===== src/rtl/mips_cpu_muldiv_pkg.sv =====
// Shared types and constants for the HI/LO multiply/divide unit.
package mips_cpu_muldiv_pkg;

  localparam int unsigned XLEN  = 32;
  localparam int unsigned ITER  = 32;
  localparam int unsigned CNT_W = $clog2(ITER);
  localparam logic [XLEN-1:0] DIV0_LO = 32'hFFFF_FFFF;

  typedef enum logic [1:0] {
    OP_MULT  = 2'b00,
    OP_MULTU = 2'b01,
    OP_DIV   = 2'b10,
    OP_DIVU  = 2'b11
  } op_t;

  typedef enum logic [1:0] {
    S_IDLE,
    S_CALC,
    S_FIX
  } state_t;

  // Magnitude of x when en is set (signed op), otherwise x unchanged.
  function automatic logic [XLEN-1:0] abs_if(input logic [XLEN-1:0] x, input logic en);
    return (en && x[XLEN-1]) ? XLEN'(-x) : x;
  endfunction

endpackage


===== src/rtl/mips_cpu_muldiv_step.sv =====
// One radix-2 iteration: shift-add multiply or restoring shift-subtract divide.
module mips_cpu_muldiv_step
  import mips_cpu_muldiv_pkg::*;
(
  input  logic        is_div,
  input  logic [63:0] acc_in,
  input  logic [31:0] opnd,
  output logic [63:0] acc_out
);

  logic [32:0] sum;
  logic [32:0] rem_sh;
  logic        ge;
  logic [31:0] diff;

  always_comb begin
    sum    = {1'b0, acc_in[63:32]} + (acc_in[0] ? {1'b0, opnd} : 33'd0);
    rem_sh = acc_in[63:31];
    ge     = rem_sh >= {1'b0, opnd};
    diff   = 32'(rem_sh - {1'b0, opnd});
    if (is_div) begin
      // Quotient bit enters at the bottom as the dividend shifts out of the top.
      acc_out = ge ? {diff, acc_in[30:0], 1'b1} : {rem_sh[31:0], acc_in[30:0], 1'b0};
    end else begin
      acc_out = {sum, acc_in[31:1]};
    end
  end

endmodule


===== src/rtl/mips_cpu_muldiv.sv =====
// Multi-cycle MULT/MULTU/DIV/DIVU unit owning the architectural HI/LO registers.
module mips_cpu_muldiv
  import mips_cpu_muldiv_pkg::*;
(
  input  logic        clk,
  input  logic        reset,
  input  logic        start,
  input  logic [1:0]  op,
  input  logic [31:0] a,
  input  logic [31:0] b,
  input  logic        mthi,
  input  logic        mtlo,
  input  logic [31:0] wdata,
  output logic        busy,
  output logic        done,
  output logic [31:0] hi,
  output logic [31:0] lo
);

  state_t             state;
  logic [CNT_W-1:0]   cnt;
  logic               is_div_q;
  logic               neg_q;
  logic               neg_r;
  logic               div0;
  logic [31:0]        a_q;
  logic [31:0]        opnd;
  logic [63:0]        acc;
  logic [63:0]        acc_nxt;
  logic [63:0]        prod;
  logic [31:0]        fix_hi;
  logic [31:0]        fix_lo;
  logic               sgn_in;

  assign sgn_in = ~op[0];

  mips_cpu_muldiv_step u_step (
    .is_div  (is_div_q),
    .acc_in  (acc),
    .opnd    (opnd),
    .acc_out (acc_nxt)
  );

  // Final sign correction and divide-by-zero override applied in FIX.
  always_comb begin
    prod   = neg_q ? 64'(-acc) : acc;
    fix_hi = prod[63:32];
    fix_lo = prod[31:0];
    if (is_div_q) begin
      if (div0) begin
        fix_hi = a_q;
        fix_lo = DIV0_LO;
      end else begin
        fix_hi = neg_r ? 32'(-acc[63:32]) : acc[63:32];
        fix_lo = neg_q ? 32'(-acc[31:0]) : acc[31:0];
      end
    end
  end

  always_ff @(posedge clk) begin
    if (reset) begin
      state    <= S_IDLE;
      cnt      <= '0;
      busy     <= 1'b0;
      done     <= 1'b0;
      hi       <= '0;
      lo       <= '0;
      is_div_q <= 1'b0;
      neg_q    <= 1'b0;
      neg_r    <= 1'b0;
      div0     <= 1'b0;
      a_q      <= '0;
      opnd     <= '0;
      acc      <= '0;
    end else begin
      done <= 1'b0;
      case (state)
        S_IDLE: begin
          if (start) begin
            // Multiply keeps |b| in the accumulator; divide keeps |a| there.
            is_div_q <= op[1];
            neg_q    <= sgn_in & (a[31] ^ b[31]);
            neg_r    <= sgn_in & a[31];
            div0     <= (b == 32'd0);
            a_q      <= a;
            acc      <= {32'd0, op[1] ? abs_if(a, sgn_in) : abs_if(b, sgn_in)};
            opnd     <= op[1] ? abs_if(b, sgn_in) : abs_if(a, sgn_in);
            cnt      <= '0;
            busy     <= 1'b1;
            state    <= S_CALC;
          end else begin
            if (mthi) hi <= wdata;
            if (mtlo) lo <= wdata;
          end
        end
        S_CALC: begin
          acc <= acc_nxt;
          cnt <= cnt + CNT_W'(1);
          if (cnt == CNT_W'(ITER - 1)) state <= S_FIX;
        end
        S_FIX: begin
          hi    <= fix_hi;
          lo    <= fix_lo;
          busy  <= 1'b0;
          done  <= 1'b1;
          state <= S_IDLE;
        end
        default: state <= S_IDLE;
      endcase
    end
  end

endmodule


===== config.mk =====
export PLATFORM = ihp-sg13g2
export DESIGN_NAME = mips_cpu_muldiv
export DESIGN_NICKNAME = d
export VERILOG_FILES = /design/src/rtl/mips_cpu_muldiv_pkg.sv /design/src/rtl/mips_cpu_muldiv_step.sv /design/src/rtl/mips_cpu_muldiv.sv
export SDC_FILE = /design/constraint.sdc
export NUM_CORES = 1
export LEC_CHECK = 0
export BUFFER_PORTS_ARGS = -buffer_cell sg13g2_buf_2
export CAP_MARGIN = 15
export CORE_UTILIZATION = 35
export CTS_CLUSTER_DIAMETER = 40
export DETAILED_ROUTE_END_ITERATION = 7
export HOLD_SLACK_MARGIN = 0.08
export PLACE_DENSITY_LB_ADDON = 0.12
export SYNTH_ARGS = -nofsm -noshare
export SYNTH_HDL_FRONTEND = slang
export SYNTH_SLANG_ARGS = --single-unit

===== constraint.sdc =====
create_clock -name clk -period 3.7 [get_ports clk]
set_input_delay 0.555 -clock clk [delete_from_list [all_inputs] [get_ports clk]]
set_output_delay 0.555 -clock clk [all_outputs]
set_load 0.005 [all_outputs]

# Word-level counts from Yosys, hierarchy flattened
# Index checks and enable logic that the tools add are counted.
[word_totals]
inputBits = 103
ff_bits = 205
[classes]
n_addsub = 8
bitwise_logic = 4
n_mux = 30
n_reduce_logical = 12
magnitude_cmp = 1
eq_ne = 8
[op_table]
columns = ["op", "n"]
rows = [
  ["32-bit 2-to-1 mux", 15],
  ["64-bit 2-to-1 mux", 4],
  ["32-bit negator", 4],
  ["32-bit one-hot mux with 2 select lines", 2],
  ["64-bit one-hot mux with 2 select lines", 1],
  ["64-bit negator", 1],
  ["32-bit by 32-bit adder with 33-bit output", 1],
  ["33-bit by 32-bit >= comparator with 1-bit output", 1],
  ["32-bit logical NOT", 1],
  ["32-bit subtractor", 1],
  ["2-bit != test, second input constant", 5],
  ["5-bit one-hot mux with 2 select lines", 1],
  ["2-bit AND reduction", 4],
  ["3-bit AND reduction", 2],
  ["5-bit by 1-bit adder with 5-bit output, second input constant", 1],
  ["5-bit equality test, second input constant", 1],
  ["5-bit 2-to-1 mux", 1],
  ["2-bit 2-to-1 mux", 2],
  ["2-bit one-hot mux with 2 select lines", 1],
  ["2-bit nonzero test", 2],
  ["1-bit bitwise AND", 2],
  ["2-bit by 1-bit equality test with 1-bit output, second input constant", 1],
  ["2-bit equality test, second input constant", 1],
  ["1-bit logical AND", 2],
  ["5 further kinds", 6],
]

# Logic depth before layout (Yosys ltp)
# Gate-level depths: netlist of run 1.
[depth]
depth_word = 6
depth_mapped = 21
depth_no_buf = 14

# Hierarchy
# From an unflattened synthesis of run 1, not the netlist that was laid out.
[hier_totals]
hier_cells = 2966
area_unflattened_um2 = 37084.9
[modules_own_cells]
columns = ["mod", "instances", "area_per_inst_um2", "cells_each"]
rows = [
  ["mips_cpu_muldiv", 1, 27877.4, 2041],
  ["mips_cpu_muldiv_step", 1, 9207.5, 925],
]

# Least setup slack after synthesis of run 1
# Ideal clock, no wire load.
[synth_timing]
path_type = "input to register"
start = "in a[0]"
end = "reg acc[31]"
t_arrival_ns = 2.512
required_time_ns = 3.574
path_buffers = 4
cell_stages = 18
path_slack_ns = 1.062
path_cell_list = "buf_4 -> or4_1 -> buf_1 -> nor4_1 -> nand3b_1 -> buf_1 -> or4_1 -> buf_2 -> nor2b_2 -> nand2b_1 -> nor3_2 -> nand3_1 -> nor3_1 -> nor2b_1 -> o21ai_1 -> nor3_1 -> o21ai_1 -> a21oi_1"
[synth_between]
elab_chain_len = 5
[synth_rtl]
columns = ["element", "line_no", "rtl"]
rows = [
  ["start, declared", "mips_cpu_muldiv.sv:9", "input logic [31:0] a,"],
  ["32-bit negator", "mips_cpu_muldiv_pkg.sv:24", "return (en && x[XLEN-1]) ? XLEN'(-x) : x;"],
  ["32-bit 2-to-1 mux", "mips_cpu_muldiv_pkg.sv:24", ""],
  ["32-bit 2-to-1 mux", "mips_cpu_muldiv.sv:86", "acc <= {32'd0, op[1] ? abs_if(a, sgn_in) : abs_if(b, sgn_in)};"],
  ["64-bit 2-to-1 mux", "mips_cpu_muldiv.sv:79", "if (start) begin"],
  ["64-bit one-hot mux with 2 select lines", "mips_cpu_muldiv.sv:77", "case (state)"],
  ["end signal, assigned", "mips_cpu_muldiv.sv:86", ""],
  ["end signal, assigned", "mips_cpu_muldiv.sv:97", "acc <= acc_nxt;"],
  ["end, declared", "mips_cpu_muldiv.sv:28", "logic [63:0] acc;"],
]
# Every way passes these cells. The select of a mux whose other input is x is not followed.
# A chain may end at the register's enable or synchronous reset.

# Final worst setup path of run 1
[layout_timing]
start = "reg acc[0]"
end = "reg hi[31]"
[layout_between]
elab_chain_len = 4
[layout_rtl]
columns = ["element", "line_no", "rtl"]
rows = [
  ["64-bit negator", "mips_cpu_muldiv.sv:46", "prod = neg_q ? 64'(-acc) : acc;"],
  ["64-bit 2-to-1 mux", "mips_cpu_muldiv.sv:46", ""],
  ["32-bit 2-to-1 mux", "mips_cpu_muldiv.sv:49", "if (is_div_q) begin"],
  ["32-bit one-hot mux with 2 select lines", "mips_cpu_muldiv.sv:77", ""],
  ["end signal, assigned", "mips_cpu_muldiv.sv:92", "if (mthi) hi <= wdata;"],
  ["end signal, assigned", "mips_cpu_muldiv.sv:102", "hi <= fix_hi;"],
  ["end, declared", "mips_cpu_muldiv.sv:16", "output logic [31:0] hi,"],
]
# Every way passes these cells.

==> results.md, run 1 <==
- Period utilization: about 86%
- Critical path cell sequence: or4_1, nor4_2, nand4_1, nor4_2, nand4_1, or3_1, or2_1, or2_1, buf_1, buf_1, o21ai_1, nand3_1, o21ai_1, o21ai_1, o21ai_1
- Average wire per standard cell: about 35 um
- Setup TNS: 0 ns
- CTS max path bufs: 3
- Synthesized area: 0.0351 mm2
- Clock skew: 0.0114 ns
- Count of cell types in the netlist: 33
- Reg2Reg Depth: 15
- Fin cells: approximately 3300
- Leak Pwr: 3.78 uW
- Hold Path Depth: 2
- Antenna diodes: 0
- Post-cts gate resize count: 0
- Inst Count DP: roughly 3200
- Drt drc: 0
- Fillers: 6405
- Required time of the critical path: between 3 and 4 ns
- I/O pins: around 170
- Most frequent cells in the layout: 342 x nand2_1, 334 x nor2_1, 308 x a21oi_1
- Worst setup EP type: register
- Post-CTS Hold Fix Bufs: 0
- Worst-path clk slew: approximately 0.020 ns
- PwrDens: 223 mW/mm2
- TritonCTS clock tree: built
- Routed length on Metal3: 56200 um
- GRT Residual Overflow: 0
- Synth top area cells: dfrbpq_1 29%, a21oi_1 8.0%, o21ai_1 7.8%
- Critical Path Source Type: register
- WP data arrival: ~3.4 ns
- Max VDD drop: between 5000 and 6000 uV
- Die X: 352 um
- Metal4 WL post-DR: ~5600 um
- Setup violators final: 0
- Share of cells above drive strength 1: 8.77%
- Max Fclk: 314 MHz
- Total core area: just under 0.1 mm2
- Initial antenna violation count: 0
- Initial Util: 35.4%
- N_taps: 0
- Sequential area share after synthesis: around 29%
- Synth Register Bits: 205
- Vias in the first global route: between 20000 and 25000
- Final #Nets: 3370
- Status: finished, violations left
- Area leader, netlist: dfrbpq_1
- Area grow syn2layout: 18.4%
- Post-route design area: slightly above 0.04 mm2
- Die Ht: roughly 350 um
- Slew @ Worst Pin: ~0.94 ns
- WL Metal2: between 50000 and 60000 um
- Dpl cell area: ~0.037 mm2
- Violated checks: max-fanout violations
- Num CTS Buffers: 75
- Largest net degree at the start of global routing: 17
- Pins Over Slew Limit: 0
- Setup CP Type: reg -> reg
- Drt initial violations: between 1000 and 1500
- Via density per instance: around 6.5
- Hold Path Class: reg -> reg
- CTS root buffer: buf_16
- Global-route wire length before repair: 165000 um
- HPWL Detailed: 96700 um
- H-Tree Depth: 4
- Commonest non-fill, non-tap cell in the layout: nand2_1
- Final Util: about two fifths
- Via count: about 21000
- Gr usage total: 11.9%
- Most frequent CP cell: o21ai_1
- Top Metal Used: Metal5
- Max-fanout violation count: 1
- # port buffers: about 170
- RSZ-0062 raised after global routing: false
- GPL Wtd Cong: 0.587
- Postcts setup bufs: 0
- Period minus WS final: roughly 3.2 ns
- Gate Count Post-Synth: between 2000 and 3000
- CTS Sinks: about 200
- Place WS: about 0.56 ns
- Crit path max fanout: 8
- Max_slew headroom: a little over three fifths
- Max cap viols: 0
- Final wirelength: 115000 um
- Clock latency on the worst-skew pair: approximately 0.33 ns
- CP peak stage delay: just under 0.3 ns
- Final Hold Fails: 0
- Final ANT Viol Nets: 0
- Number of cell rows: 83
- Area of the die: 0.124 mm2
- Min setup slack post-route: about 0.5 ns
- Top cell type's share of synthesized area: 28.6%
- Pre-antenna DRT Iters: 5
- Worst path slowest cell: or4_1
- Ys Warns: 1
- Synth Flop Type: dfrbpq_1
- Syn_area_per_cell: 12.1 um2
## report_power, final
| part | switching [uW] | internal, uW |
|---|---|---|
| Clock | 1160 | 3410 |
| Combinational | 875 | 483 |
| Sequential | 136 | 3190 |
| Total | 2170 | 7080 |
## area by class of cell
class,instances,area (um2),area share (%)
clock buffers,92,3930,9.47
clock inverters,23,151,0.363
inverters,106,577,1.39
multi-input cells,2217,21600,52.1
flip-flops and latches,205,10000,24.2
tie cells,205,1490,3.58
repair buffers,457,3680,8.87
## final timing paths
check / start / to / slack [ns]
max: acc[0]$_SDFFE_PP0P_ / hi[31]$_SDFFE_PP0P_ / 0.51
min: busy$_SDFFE_PP0P_ / busy$_SDFFE_PP0P_ / 0.29
max reg2reg: acc[0]$_SDFFE_PP0P_ / hi[31]$_SDFFE_PP0P_ / 0.51
min reg2reg: busy$_SDFFE_PP0P_ / busy$_SDFFE_PP0P_ / 0.29
## per-stage QoR
stage	total power, uW	hold slack (ns)
global route	9550	0.315
detailed placement	4690	0.284
CTS	9260	0.289
global placement	4680	0.280
floorplan	4200	0.272
finish	9260	0.285
## synthesized netlist by cell type, types with 64 or more instances
cell      instances
a21oi_1         308
a221oi_1         76
a22oi_1          78
buf_1           313
dfrbpq_1        205
inv_1           106
nand2_1         342
nand2b_1         64
nor2_1          334
nor3_1           93
o21ai_1         302
xnor2_1         166
xor2_1           64
## cells by family (layout without fill, tap and decap cells)
family / Yosys count / count (layout) / synth area share, %
simple gates: 1144 / 1144 / 27.3
compound gates: 797 / 797 / 22.5
buf+inv: 468 / 678 / 9.59
xor+xnor: 230 / 230 / 9.52
flops: 205 / 205 / 28.6
mux: 46 / 46 / 2.38
other cells: 1 / 205 / 0.0207
## sequential cells by signal, summed over array words and instances (netlist names), 2 cells and up
name	flops
acc	64
a_q	32
hi	32
lo	32
opnd	32
cnt	5
state	2
## metal layers
metal   vias to the layer above  track usage, %
Metal1                    10500               -
Metal2                    10000            25.8
Metal3                      792            21.3
Metal4                       44           0.671
Metal5                        -           0.262
## critical path, delay by kind of cell, from the launching register on
family                 cells  cell delay, ns
AOI/OAI and AO/OA          4            0.38
buffers and inverters      2            0.39
DFF                        1            0.26
and+or+nand+nor            9            2.04
Note: power is estimated with default switching activity, not from simulation.
==> inputs of run 2 (changes only) <==
CORE_UTILIZATION = 56   (was 35)
==> run 2 against run 1 <==
Compared with the run above:
- maximum frequency fell by 0.21%
- utilization rose by 24 points
- wire length fell by 9.6%
- via count rose by 4.3%
- design area fell by 2.2%
- the run now ends clean
- non-clock buffer count fell by 8
- critical path type unchanged
==> results.md, run 2 (synthesis results as in run 1) <==
- Status: completed
- Via count: ~22000
- Setup TNS: 0 ns
- CTS Sinks: roughly 200
- Top reg by flops: acc
- Worst setup EP type: register
- Final #Nets: roughly 3300
- Post-CTS Hold Fix Bufs: 0
- Worst path slowest cell: nor2_1
- Max FFs per register: 64
- CTS max path bufs: 3
- Slew @ Worst Pin: ~0.61 ns
- N_taps: 0
- Reg area: 0.0100 mm2
- Worst Hold End: busy$_SDFFE_PP0P_
- Average wire per standard cell: ~32 um
- Most frequent cells in the layout: 342 x nand2_1, 334 x nor2_1, 308 x a21oi_1
- Worst flop-to-flop path endpoint: hi[0]$_SDFFE_PP0P_
- Die X: 285 um
- Area grow syn2layout: 15.8%
- Max-fanout violation count: 0
- Fillers: 3278
- Number of cell rows: 65
- GPL Wtd Cong: ~0.62
- Reg2Reg Depth: 13
- Max cap viols: 0
- Period minus WS final: between 3 and 4 ns
- Drt initial violations: roughly 2200
- Critical path cell sequence: or4_1, nor4_2, nand4_1, nor4_2, nand4_1, or3_1, or2_1, nor2_1, nor2_1, xnor2_1, o21ai_1, nand2_1, nand3_1
- HPWL Detailed: about 86000 um
- Final Hold Fails: 0
- Share of cells above drive strength 1: approximately 8.3%
- I/O pins: 169
- Min Hold Slack: between 0.2 and 0.3 ns
- Crit path max fanout: 8
- Pre-antenna DRT Iters: 5
- Required time of the critical path: 3.92 ns
- Critical path buffers and inverters: 0
- Area of the die: 0.0814 mm2
- Reg-to-reg slack, setup: a little over 0.5 ns
- Post-cts gate resize count: 0
- Clock latency on the worst-skew pair: about 0.35 ns
- Hold Path Depth: 2
- Num CTS Buffers: a little under 60
- Drt drc: 0
- TritonCTS clock tree: built
- Final ANT Viol Nets: 0
- Worst-path clk slew: ~0.03 ns
- Critical Path Source Type: register
- Period utilization: between 80% and 90%
- Final wirelength: 104000 um
- Setup violators final: 0
- Max Fclk: 313 MHz
- Max_slew headroom: 75.6%
- WP data arrival: between 3 and 4 ns
- Crit Reg-Reg Startpoint: acc[0]$_SDFFE_PP0P_
- Initial Util: 57.2%
- CP peak stage delay: around 0.37 ns
- Hold path start: busy$_SDFFE_PP0P_
- GRT Residual Overflow: 0
- PwrDens: 206 mW/mm2
- Clock skew: 0.0127 ns
- Hold Path Class: reg -> reg
- Area of the multi-input gates: 0.0216 mm2
- Max VDD drop: approximately 7000 uV
- Pins Over Slew Limit: 0
- Commonest non-fill, non-tap cell in the layout: nand2_1
- Die Ht: 285 um
- Postcts setup bufs: 0
- RSZ-0062 raised after global routing: false
- Antenna diodes: 0
- Gr usage total: 16.4%
- Worst Setup SP: acc[0]$_SDFFE_PP0P_
- Delay-heaviest family, CP: simple AND/OR/NAND/NOR gates
- Global-route wire length before repair: between 150000 and 200000 um
- Leak Pwr: 1.50 uW
- Total core area: 0.0613 mm2
- Via density per instance: between 6 and 7
- CTS root buffer: buf_8
- Final Util: 66.2%
- H-Tree Depth: 3
- Initial antenna violation count: 0
- Vias in the first global route: 20900
- Largest net degree at the start of global routing: 9
- # port buffers: 168
- Setup CP Type: reg -> reg
-- run 2: area by class of cell --
type,instances,area share (%)
Clock buffer,77,7.64
Clock inverter,24,0.416
Inverter,106,1.42
Multi-Input combinational cell,2217,53.3
Sequential cell,205,24.7
Tie cell,205,3.66
Timing Repair Buffer,449,8.80
-- run 2: how the worst max path moves through the flow --
stage | end | slack, ns | cells past startpoint
finish | hi[0]$_SDFFE_PP0P_ | 0.51 | 13
global route | hi[11]$_SDFFE_PP0P_ | 0.19 | 12
CTS | hi[11]$_SDFFE_PP0P_ | 0.50 | 13
floorplan | acc[31]$_SDFFE_PP0P_ | 1.06 | 18
global placement | hi[11]$_SDFFE_PP0P_ | 0.62 | 13
detailed placement | hi[11]$_SDFFE_PP0P_ | 0.53 | 13
-- run 2: per-layer routing --
layer / wire, um / vias up / GRT usage, %
Metal2: 46100 / 10300 / 38.9
Metal3: 46000 / 1475 / 26.0
Metal4: 11100 / 61 / 1.80
Metal1: - / 10500 / -
Metal5: 677 / - / 0.106
-- run 2: where the power goes --
part           total [uW]  switching (uW)  internal [uW]
registers            3330             137           3190
logic                1330             860            473
clock network        3710            1030           2680
-- run 2: metrics by stage --
| step | instances | setup slack, ns | total power, uW | cell area (um2) |
|---|---|---|---|---|
| 6_report | 3283 | 0.506 | 8370 | 40600 |
| 5_1_grt | 3283 | 0.189 | 8610 | 40600 |
| 3_3_place_gp | 3182 | 0.620 | 4600 | 37300 |
| 4_1_cts | 3283 | 0.499 | 8320 | 40600 |
| 2_1_floorplan | 3095 | 1.06 | 4200 | 36500 |
| 3_5_place_dp | 3182 | 0.529 | 4630 | 37300 |
-- run 2: worst reg2reg max path: cells and delay by family, from the launching register on --
kind                      cells  stage delay, ns
AOI/OAI and AO/OA             1            0.16
xor gates and xnor gates      1            0.13
DFF                           1            0.27
and+or+nand+nor              11            2.51
